**config.mk**
```make
export PLATFORM = ihp-sg13g2
export DESIGN_NAME = sample_capture
export DESIGN_NICKNAME = d
export VERILOG_FILES = /design/src/rtl/capture_pkg.sv /design/src/rtl/button_debounce.sv /design/src/rtl/sample_capture.sv
export SDC_FILE = /design/constraint.sdc
export NUM_CORES = 1
export LEC_CHECK = 0
export ABC_AREA = 1
export BUFFER_PORTS_ARGS = -buffer_cell sg13g2_buf_1
export CORE_MARGIN = 25
export CORE_UTILIZATION = 59
export DETAILED_ROUTE_END_ITERATION = 10
export PLACE_DENSITY = 0.78
export SETUP_SLACK_MARGIN = 0.2
export SYNTH_ARGS = -nofsm -noshare
export SYNTH_HDL_FRONTEND = slang
export SYNTH_SLANG_ARGS = --single-unit
export TNS_END_PERCENT = 1
```
**constraint.sdc**
```tcl
create_clock -name clk -period 2.23 [get_ports clk]
set_input_delay 0.223 -clock clk [delete_from_list [all_inputs] [get_ports clk]]
set_output_delay 0.223 -clock clk [all_outputs]
set_load 0.05 [all_outputs]
```
**src/rtl/capture_pkg.sv**
```systemverilog
// Shared constants and debounce state encoding for the sample capture front end.
package capture_pkg;

    localparam int unsigned SAMPLE_WIDTH            = 8;
    localparam int unsigned DEFAULT_DEBOUNCE_CYCLES = 1_000_000;
    localparam int unsigned DEFAULT_REPEAT_CYCLES   = 50_000_000;

    typedef enum logic [1:0] {
        StIdle,
        StPressWait,
        StPressed,
        StReleaseWait
    } debounce_state_e;

endpackage

```
**src/rtl/button_debounce.sv**
```systemverilog
// Two-flop synchroniser plus debounce FSM for one active-high push-button.
// Emits a single-cycle press_pulse per accepted press; held is high while in PRESSED.
module button_debounce
    import capture_pkg::*;
#(
    parameter int unsigned DEBOUNCE_CYCLES = DEFAULT_DEBOUNCE_CYCLES
) (
    input  logic clk,
    input  logic reset,
    input  logic btn_raw,
    output logic press_pulse,
    output logic held
);

    localparam int unsigned CntW = $clog2(DEBOUNCE_CYCLES);
    localparam logic [CntW-1:0] CntMax = CntW'(DEBOUNCE_CYCLES - 1);

    logic [1:0]      sync_q;
    logic            btn_s;
    debounce_state_e state_q;
    logic [CntW-1:0] cnt_q;

    assign btn_s = sync_q[1];
    assign held  = (state_q == StPressed);

    always_ff @(posedge clk) begin
        if (reset) begin
            sync_q      <= 2'b00;
            state_q     <= StIdle;
            cnt_q       <= '0;
            press_pulse <= 1'b0;
        end else begin
            sync_q      <= {sync_q[0], btn_raw};
            press_pulse <= 1'b0;
            unique case (state_q)
                StIdle: begin
                    if (btn_s) begin
                        state_q <= StPressWait;
                        cnt_q   <= '0;
                    end
                end
                StPressWait: begin
                    if (!btn_s) begin
                        state_q <= StIdle;
                        cnt_q   <= '0;
                    end else if (cnt_q == CntMax) begin
                        state_q     <= StPressed;
                        cnt_q       <= '0;
                        press_pulse <= 1'b1;
                    end else begin
                        cnt_q <= cnt_q + 1'b1;
                    end
                end
                StPressed: begin
                    if (!btn_s) begin
                        state_q <= StReleaseWait;
                        cnt_q   <= '0;
                    end
                end
                StReleaseWait: begin
                    // Bounce back high resumes the existing press without a new pulse.
                    if (btn_s) begin
                        state_q <= StPressed;
                        cnt_q   <= '0;
                    end else if (cnt_q == CntMax) begin
                        state_q <= StIdle;
                        cnt_q   <= '0;
                    end else begin
                        cnt_q <= cnt_q + 1'b1;
                    end
                end
                default: begin
                    state_q <= StIdle;
                    cnt_q   <= '0;
                end
            endcase
        end
    end

endmodule

```
**src/rtl/sample_capture.sv**
```systemverilog
// Board input front end: synchronises switches, debounces store/next buttons and
// emits one-cycle capture/advance strobes. Optional CAPTURE_AUTOREPEAT_EN repeats next.
module sample_capture
    import capture_pkg::*;
#(
    parameter int unsigned DEBOUNCE_CYCLES = DEFAULT_DEBOUNCE_CYCLES,
    parameter int unsigned REPEAT_CYCLES   = DEFAULT_REPEAT_CYCLES
) (
    input  logic                    clk,
    input  logic                    reset,
    input  logic [SAMPLE_WIDTH-1:0] sw_raw,
    input  logic                    btn_store_raw,
    input  logic                    btn_next_raw,
    output logic [SAMPLE_WIDTH-1:0] sample_in,
    output logic                    sample_in_valid,
    output logic                    next_sample
);

    logic [SAMPLE_WIDTH-1:0] sw_meta_q;
    logic [SAMPLE_WIDTH-1:0] sw_s_q;
    logic                    store_press;
    logic                    next_press;
    logic                    next_held;
    logic                    unused_store_held;
    logic                    repeat_pulse;

    always_ff @(posedge clk) begin
        if (reset) begin
            sw_meta_q <= '0;
            sw_s_q    <= '0;
        end else begin
            sw_meta_q <= sw_raw;
            sw_s_q    <= sw_meta_q;
        end
    end

    button_debounce #(
        .DEBOUNCE_CYCLES(DEBOUNCE_CYCLES)
    ) u_store_debounce (
        .clk        (clk),
        .reset      (reset),
        .btn_raw    (btn_store_raw),
        .press_pulse(store_press),
        .held       (unused_store_held)
    );

    button_debounce #(
        .DEBOUNCE_CYCLES(DEBOUNCE_CYCLES)
    ) u_next_debounce (
        .clk        (clk),
        .reset      (reset),
        .btn_raw    (btn_next_raw),
        .press_pulse(next_press),
        .held       (next_held)
    );

`ifdef CAPTURE_AUTOREPEAT_EN
    localparam int unsigned RepW = $clog2(REPEAT_CYCLES);
    localparam logic [RepW-1:0] RepMax = RepW'(REPEAT_CYCLES - 1);

    logic [RepW-1:0] rep_cnt_q;

    // Held off during the initial press pulse so the first repeat lands one full period later.
    always_ff @(posedge clk) begin
        if (reset || !next_held || next_press) begin
            rep_cnt_q <= '0;
        end else if (rep_cnt_q == RepMax) begin
            rep_cnt_q <= '0;
        end else begin
            rep_cnt_q <= rep_cnt_q + 1'b1;
        end
    end

    assign repeat_pulse = next_held && !next_press && (rep_cnt_q == RepMax);
`else
    logic unused_repeat_cfg;
    assign unused_repeat_cfg = ^{next_held, REPEAT_CYCLES};
    assign repeat_pulse      = 1'b0;
`endif

    // Store wins a collision; the losing next event is dropped, not deferred.
    always_ff @(posedge clk) begin
        if (reset) begin
            sample_in       <= '0;
            sample_in_valid <= 1'b0;
            next_sample     <= 1'b0;
        end else begin
            sample_in_valid <= store_press;
            next_sample     <= (next_press | repeat_pulse) & ~store_press;
            if (store_press) begin
                sample_in <= sw_s_q;
            end
        end
    end

endmodule

```
==> run metrics, run 1 <==
largest area contributor in the netlist dfrbpq_1; Final Core Density 73.9%; vias in the first global route about 2.7k; Metal3 wire length 3700 microns; CTS Buf Count 17; first-pass GRT wire length 15800 microns; startpoint types flop; Internal Power 2.45 mW; fin nets 519; largest net degree at the start of global routing 17; full die area 23500 sq um; P_leak ~200 nW; most frequent cells in the layout dfrbpq_1, tiehi, inv_1, nand2_1, buf_1; CTS root buffer buf_4; Netlist Area Pre-Place approximately 6300 sq um; top cells by area, synth dfrbpq_1, nand2_1, inv_1, a21oi_1, nor2b_1; CP required 2.44 ns; # setup viols final 0; fin crit period 1.90 ns; initial core utilization between 60% and 70%; part of the power in the clock network 30.8%; routability congestion estimate 0.461; sw frac ~15%; max-fanout violation count 1; H-tree depth 4; sequential fraction of design power between 60% and 70%; fin crit share 85.2%; vias between 2k and 3k; vias per inst 5.44; antenna violations before repair 0; post-DP HPWL 7200 microns; synth unique cells 24; unrepaired setup endpoints after global routing true; FMAX 527 MHz; Post-CTS Resized 0; Fin. Hold Viols 0; Total Wirelength 9460 microns; synthesized flop and latch total 76; max_cap viols 0; share of layout cells above drive strength 1 5.50%; synthesis-to-finish area growth 18.6%; failing checks max-fanout violations; core box area 10100 sq um; gr usage total 5.78%; setup TNS 0 ns; Critical Path AT 2.11 ns; Hold WC Path Type primary input to flop; ANT cells 0; port bufs 21; ANT nets after route 0; switching power 0.425 mW; clk buf depth 2; Synth Warn # 1; tap cells 0; CTS tree built; DRC 0; pwr/cell area 385 nW/um^2; remaining global-route overflow 0; wire per inst 18.6 microns; Die Span Y 153 microns; FILL cells 452; Post-Syn Instances 385; Slew @ Worst Pin approximately 0.29 ns; crit path kind flop to flop; outcome complete, but fails checks; Clk pin slew, worst setup/hold paths 0.03 ns; VDD IR-drop max 5.78 mV; Slew headroom 88.5%; DRT Pass-1 Iters 4; die width 153 microns; register area share after synthesis 59.2%; # rows 26; share of the synthesized area in the top cell type 59.2%; initial drt markers 200; worst skew pair latency 0.34 ns; Slew Limit Fails 0; Metal2 WL 5260 microns; Synth Flop Type dfrbpq_1; Worst Skew roughly 0.0097 ns; top-level I/O count 22; Worst Path Max Fanout 4; Avg Cell Area, Syn 16.3 sq um; Metal4 wire length 478 microns; Sink Count 76; Setup crit end kind flop; logic gate share of total power 3.9%
## cells in the mapped netlist, drive strengths merged, types with 5 or more instances
master / number
buf: 10
nor2: 24
nand4: 8
inv: 65
nor2b: 25
nor3: 27
a221oi: 11
a22oi: 5
nand3: 12
o21ai: 22
a21oi: 26
dfrbpq: 76
nand2: 59
## state kept, by name, summed over array words and instances, names as in the netlist
| name | count |
|---|---|
| next_sample | 1 |
| sample_in | 8 |
| sample_in_valid | 1 |
| sw_meta_q | 8 |
| sw_s_q | 8 |
| u_next_debounce.cnt_q | 20 |
| u_next_debounce.press_pulse | 1 |
| u_next_debounce.state_q | 2 |
| u_next_debounce.sync_q | 2 |
| u_store_debounce.cnt_q | 20 |
| u_store_debounce.press_pulse | 1 |
| u_store_debounce.state_q | 2 |
| u_store_debounce.sync_q | 2 |
## kinds of logic (layout without fill, tap and decap cells)
kind of cell	Yosys count	in the layout	synth area share [%]
AND/OR/NAND/NOR	166	166	22.9
flip-flops	76	76	59.2
buffers and inverters	75	124	6.78
AO/OA/AOI/OAI	65	65	10.5
XOR/XNOR	2	2	0.462
other	1	76	0.115
## cell type report
type,instances,area (sq um),area share (%)
Timing Repair Buffer,38,287,3.84
Clock buffer,17,392,5.25
Multi-Input combinational cell,233,2130,28.6
Tie cell,76,552,7.39
Clock inverter,4,21.8,0.292
Sequential cell,76,3720,49.9
Inverter,65,354,4.74
## metrics by stage
step / std cells / total power [mW] / area [sq um] / worst slack, ns / hold WS (ns)
after CTS: 507 / 2.89 / 7430 / 0.370 / 0.0187
after global routing: 509 / 2.97 / 7460 / 0.168 / 0.000807
after global placement: 486 / 2.00 / 7020 / 0.533 / 0.248
after detailed placement: 486 / 2.00 / 7020 / 0.401 / 0.249
after floorplan: 460 / 1.97 / 6830 / 0.649 / 0.246
final: 509 / 2.87 / 7460 / 0.331 / 0.0331
## worst paths after layout
kind                              from                         end  slack [ns]  cells past startpoint
max reg2reg  u_store_debounce.cnt_q[0]  u_store_debounce.cnt_q[17]        0.33                     11
min                          sw_raw[6]                sw_meta_q[6]        0.03                      2
min reg2reg               sw_meta_q[2]                   sw_s_q[2]        0.26                      1
max          u_store_debounce.cnt_q[0]  u_store_debounce.cnt_q[17]        0.33                     11
## metal layers
metal / track usage [%] / share of wire (%)
Metal2: 15.4 / 56
Metal5: 0 / 0.14
Metal4: 0.230 / 5.1
Metal3: 8.29 / 39
## power groups by stage
stage | Sequential (mW) | Clock, mW | Combinational (mW)
CTS | 1.88 | 0.904 | 0.108
floorplan | 1.89 | 0 | 0.0778
finish | 1.88 | 0.883 | 0.113
detailed placement | 1.89 | 0 | 0.106
global route | 1.88 | 0.966 | 0.126
global placement | 1.89 | 0 | 0.104
## worst max-delay path, stage by stage (launching register included)
cell and delay, ns:
dfrbpq_1 0.21, nand2_2 0.08, nor3_1 0.14, nand4_1 0.26, nor3_2 0.17, nand3_1 0.21
nor3_2 0.14, nand3_1 0.19, nor3_2 0.14, nand2_1 0.10, nand2_1 0.05, nor2b_1 0.09
## timing repair
action,in CTS,in global routing
hold buffers,0,1
setup endpoints to repair,0,5
setup buffers,0,1
endpoints found under the hold margin,0,1
Power figures use the tool's default switching activity.
==> inputs of run 2 (changes only) <==
BUFFER_PORTS_ARGS = default   (was -buffer_cell sg13g2_buf_1)
CORE_UTILIZATION = 61   (was 59)
DONT_BUFFER_PORTS = 1   (was default)
==> run 2 against run 1 <==
The run still ends with max-fanout violations unresolved. Cell count fell by 1.4%. Count of clock-buffer cells in the layout stayed put. Critical path type unchanged. Critical endpoint is now u_store_debounce.cnt_q[18]. Highest routed layer is now Metal4. Maximum frequency is 1.5% higher. Sequential cell count unchanged.
==> run metrics, run 2 (synthesis results as in run 1) <==
outcome complete, but fails checks; failing checks max-fanout violations; largest net degree at the start of global routing 45 (+28); Hold WS 0.0387 ns (+0.00556 ns); Setup crit end kind flop; Slew headroom 88.9% (+0.36 points); clk buf depth 2 (unchanged); share of layout cells above drive strength 1 5.58% (+0.077 points); startpoint types flop; full die area 23000 sq um (-2.2%); sequential fraction of design power 65.0% (-0.3 points); unrepaired setup endpoints after global routing true; # setup viols final 0 (unchanged); # rows 26 (unchanged); Tot Pwr 2.89 mW (+0.53%); DRC 0 (unchanged); gr usage total 5.79% (+0.0087 points); ANT cells 0 (unchanged); most frequent cells in the layout dfrbpq_1, tiehi, inv_1, nand2_1, a21oi_1; FMAX 534 MHz (+1.5%); Slew Limit Fails 0 (unchanged); Inst Count DP 458 (-5.8%); port bufs 0 (-100%); Final Core Density 75.8% (+1.9 points); vias per inst 5.46 (+0.26%); Worst Path Max Fanout 4 (unchanged); Die Span Y 152 microns (-1.1%); max-fanout violation count 1 (unchanged); H-tree depth 4 (unchanged); synthesis-to-finish area growth 19.4%; Buffers & Inverters on Critical Path 0 (unchanged); grt Metal3 use 8.29% (about the same); Worst Skew 0.00338 ns (-0.00635 ns); tap cells 0 (unchanged); Slew @ Worst Pin 0.278 ns (-0.00915 ns); Final WS setup 0.358 ns (+0.0277 ns); slowest cell delay on critical path 0.22 ns (-0.04 ns); GRT Metal4 Usage 0.116% (-0.11 points); Top Family by Delay on Critical Path simple AND/OR/NAND/NOR gates; setup TNS 0 ns (unchanged); ANT nets after route 0 (unchanged); P_leak 186 nW (-6.4%); Top Registers u_next_debounce.cnt_q (20), u_store_debounce.cnt_q (20); top-level I/O count 22 (unchanged); DRT Pass-1 Iters 4 (unchanged); post-route cell area 7510 sq um (+0.66%); worst slack, placed 0.339 ns (-0.0619 ns); Metal2 GRT Util 15.6% (+0.16 points); post-route insts no fill 502 (-1.4%); vias 2739 (-1.1%); max_cap viols 0 (unchanged); Total Wirelength 9650 microns (+2.0%); Reg2Reg Setup Slack 0.36 ns (+0.03 ns); post-DP HPWL 6580 microns (-8.6%); wire per inst 19.2 microns (+3.5%); core box area 9910 sq um (-1.9%); vias in the first global route 2667 (-2.9%); Sink Count 76 (unchanged); CTS tree built; initial drt markers 165 (-18%); Fin. Hold Viols 0 (unchanged); worst-path cell chain nand2_2 > nor3_1 > nand4_1 > nor3_2 > nand3_1 > nor3_2 > nand3_1 > nor3_2 > nand3_1 > a21oi_1; antenna violations before repair 0 (unchanged); fin nets 512 (-1.3%); VDD IR-drop max 3.84 mV (-34%); pwr/cell area 385 nW/um^2 (-0.13%); Hold WC Path Type primary input to flop; first-pass GRT wire length 15300 microns (-2.8%); part of the power in the clock network 31.0% (+0.2 points); Post-CTS Resized 0 (unchanged); Clk pin slew, worst setup/hold paths 0.03 ns (about the same); CTS root buffer buf_4; fin crit period 1.87 ns (-0.0277 ns); GR peak layer Metal2; slowest CP cell dfrbpq_1; CP required 2.44 ns (about the same); routability congestion estimate 0.460 (about the same); CTS Buf Count 17 (unchanged); initial core utilization 63.5% (+1.2 points); die width 152 microns (-1.1%); placed standard-cell area 6820 sq um (-2.9%); crit path kind flop to flop; FILL cells 435 (-3.8%); switching power 0.433 mW (+1.8%); fin crit share 83.9% (-1.2 points); sw frac 15.0% (+0.18 points); Critical Path AT 2.08 ns (-0.03 ns); remaining global-route overflow 0 (unchanged); logic gate share of total power 4.1% (+0.2 points); worst skew pair latency 0.34 ns (about the same); Internal Power 2.45 mW (+0.32%)
[run 2: cell count changes in the layout (fill, tap and decap cells not counted), sizes merged]
| cell | delta |
|---|---|
| buf | -18 |
| dlygate4sd3 | +11 |
[run 2: worst min-delay path, cell delays in order]
cell	delay, ns
nor2_1	0.04
nand2_1	0.04
o21ai_1	0.04
[run 2: what timing repair did]
item                       4_1_cts  5_1_grt
setup endpoints to repair        0        8
hold endpoints to repair        44        0
hold buffers                    12        0
setup buffers                    0        4
[run 2: final cells by class]
class	count	area [sq um]	area share [%]
repair buffers	31	336	4.47
clock buffers	17	392	5.22
clock inverters	4	21.8	0.290
tie cells	76	552	7.35
inverters	65	354	4.71
flip-flops and latches	76	3720	49.6
multi-input cells	233	2130	28.4
[run 2: final timing paths]
check / from / end / cells past startpoint
min: reset / sample_in[4] / 3
min reg2reg: sw_meta_q[2] / sw_s_q[2] / 1
max reg2reg: u_store_debounce.cnt_q[0] / u_store_debounce.cnt_q[18] / 10
max: u_store_debounce.cnt_q[0] / u_store_debounce.cnt_q[18] / 10
[run 2: power by group through the flow]
stage | Clock (mW) | Combinational, mW | Sequential (mW)
after floorplan | 0 | 0.0778 | 1.89
after CTS | 0.913 | 0.111 | 1.87
after global placement | 0 | 0.0895 | 1.89
after global routing | 0.971 | 0.134 | 1.87
final | 0.894 | 0.118 | 1.88
after detailed placement | 0 | 0.0912 | 1.89
[run 2: per-layer routing]
metal	wire (microns)	vias to the layer above
Metal1	-	1477
Metal2	5530	1202
Metal3	3810	60
Metal4	306	0
Metal5	0	-
==> inputs of run 3 (changes only) <==
CORE_UTILIZATION = 55   (was 61)
PLACE_DENSITY = 0.74   (was 0.78)
clock period = 1.6 ns   (was 2.23 ns; I/O delays follow)
==> run 3 against run 2 <==
First-iteration DRC count is 22% lower. Via count is 0.29% lower. Register-to-register slack worse by 0.32 ns. Critical path depth is 1 higher. Die area is 7.2% higher. Combinational power is 52% higher. Sequential cell count stayed put. The run still ends with max-fanout violations unresolved. Cell count is 2.6% higher. Sequential share of layout area is 0.89 points lower. Largest cell class unchanged. Maximum frequency is 19% higher. Count of clock-buffer cells in the layout stayed put.
==> run metrics, run 3 (synthesis results as in run 1) <==
port bufs 0 (unchanged); top-level I/O count 22 (unchanged); worst skew pair latency 0.33 ns (about the same); wire per inst 19.0 microns (-1.2%); Reg2Reg Setup Slack 0.03 ns (-0.32 ns); max_cap viols 0 (unchanged); Top Registers u_next_debounce.cnt_q (20), u_store_debounce.cnt_q (20); FMAX 638 MHz (+19%); Final WS setup 0.0335 ns (-0.325 ns); post-route insts no fill 515 (+2.6%); Metal3 wire length 4260 microns (+12%); Slew @ Worst Pin 0.250 ns (-0.0281 ns); remaining global-route overflow 0 (unchanged); vias 2731 (-0.29%); Hold WC Path Type primary input to flop; failing checks max-fanout violations; DRC 0 (unchanged); P_leak 237 nW (+27%); H-tree depth 4 (unchanged); share of layout cells above drive strength 1 8.74% (+3.2 points); largest net degree at the start of global routing 46 (+2.2%); full die area 24600 sq um (+7.2%); CTS Buf Count 17 (unchanged); most frequent cells in the layout tiehi, dfrbpq_1, inv_1, nand2_1, buf_1; Slew Limit Fails 0 (unchanged); Inst Count DP 475 (+3.7%); post-DP HPWL 6920 microns (+5.2%); Hold WS 0.0267 ns (-0.0120 ns); CTS tree built; ANT nets after route 0 (unchanged); die width 157 microns (+3.6%); synthesis-to-finish area growth 21.8%; unrepaired setup endpoints after global routing true; Worst Path Max Fanout 4 (unchanged); Setup crit end kind flop; VDD IR-drop max 5.82 mV (+52%); hold endpoint u_store_debounce.cnt_q[19]; Total Wirelength 9780 microns (+1.4%); Fin. Hold Viols 0 (unchanged); Metal2 WL 5190 microns (-6.1%); Die Span Y 157 microns (+3.6%); ANT cells 0 (unchanged); tap cells 0 (unchanged); core box area 10800 sq um (+9.3%); Hold Startpoint reset; fin crit period 1.57 ns (-0.305 ns); most common cell after layout, fill and taps aside tiehi; R2R Path End u_next_debounce.cnt_q[18]; Sink Count 76 (unchanged); RR Startpoint u_next_debounce.cnt_q[1]; Slew headroom 90.0% (+1.1 points); Clk pin slew, worst setup/hold paths 0.03 ns (about the same); post-route cell area 7660 sq um (+2.0%); Critical Path AT 1.78 ns (-0.30 ns); # rows 27 (+3.8%); vias per inst 5.30 (-2.8%); CP required 1.81 ns (-0.63 ns); initial drt markers 129 (-22%); Worst Skew 0.00403 ns (+0.000655 ns); Metal4 wire length 333 microns (+8.8%); routability congestion estimate 0.461 (+0.17%); # setup viols final 0 (unchanged); post-CTS setup buffer count 0 (unchanged); outcome complete, but fails checks; worst reg2reg path depth 11 (+1); crit path kind flop to flop; CTS root buffer buf_4; fin nets 525 (+2.5%); initial core utilization 58.1% (-5.4 points); fin crit share 97.9% (+14 points); max-fanout violation count 1 (unchanged); placed standard-cell area 6940 sq um (+1.8%); startpoint types flop; vias in the first global route 2806 (+5.2%); crit path from u_next_debounce.cnt_q[1]; gr usage total 5.85% (+0.066 points); Worst Hold Depth 3 (unchanged); pwr/cell area 527 nW/um^2 (+37%); first-pass GRT wire length 16100 microns (+5.4%); clk buf depth 2 (unchanged); worst slack, placed 0.0453 ns (-0.294 ns); DRT Pass-1 Iters 4 (unchanged); antenna violations before repair 0 (unchanged)
==> run 3: changes by cell type in the layout (fill, tap and decap cells not counted), moves of 2 or more <==
cell / previous run / this run
dfrbpq_1: 76 / 73
buf_2: 1 / 3
inv_1: 69 / 66
dfrbpq_2: 0 / 3
nor2_2: 1 / 4
nor2_1: 23 / 20
nor3_1: 21 / 19
nor3_2: 6 / 8
inv_2: 0 / 3
buf_1: 18 / 29
==> run 3: timing repair <==
action / CTS / global route
pin swaps: 0 / 7
endpoints found under the hold margin: 45 / 0
resized for setup: 0 / 17
endpoints found under the setup margin: 14 / 24
hold buffers: 12 / 0
==> run 3: cell type report <==
| class | instances | area [sq um] |
|---|---|---|
| clock buffers | 17 | 392 |
| repair buffers | 44 | 434 |
| clock inverters | 4 | 21.8 |
| fillers | 492 | 3170 |
| inverters | 65 | 359 |
| tie cells | 76 | 552 |
| multi-input cells | 233 | 2170 |
| flip-flops and latches | 76 | 3730 |
==> run 3: how the worst max path moves through the flow <==
stage                                            end  slack, ns  depth (start not counted)
final                      u_next_debounce.cnt_q[18]       0.03                         11
after global placement    u_store_debounce.cnt_q[18]       0.11                         11
after floorplan            u_next_debounce.cnt_q[17]       0.02                         11
after global routing      u_store_debounce.cnt_q[18]      -0.12                         10
after detailed placement  u_store_debounce.cnt_q[17]       0.05                         11
after CTS                 u_store_debounce.cnt_q[17]       0.04                         11
==> run 3: through the flow <==
step | utilization (%) | total power, mW | TNS (ns)
floorplan | - | 2.75 | 0
global placement | 64.1 | 2.77 | 0
detailed placement | 64.1 | 2.78 | 0
CTS | 69.8 | 4.06 | 0
global route | 70.7 | 4.18 | -0.597
finish | 70.7 | 4.04 | 0
==> run 3: power by group <==
group / switching, mW / total [mW] / internal, mW
clock network: 0.484 / 1.24 / 0.760
logic: 0.117 / 0.179 / 0.0615
registers: 0.00809 / 2.61 / 2.61
total: 0.610 / 4.04 / 3.43
==> run 3: worst max-delay path, stage by stage, from the launching register on <==
cell	delay [ns]
dfrbpq_2	0.20
nand2_2	0.07
nor3_2	0.09
nand4_1	0.14
nor3_2	0.12
nand4_1	0.11
buf_2	0.12
nor2_2	0.07
nand3_1	0.13
nor3_2	0.17
nand3_1	0.15
a21oi_1	0.08
==> run 3: routing by layer <==
layer	global-route usage (%)	share of wire, %	up-vias
Metal5	0	0	-
Metal4	0	3.4	0
Metal3	9.45	44	55
Metal2	14.5	53	1167
Metal1	-	-	1509
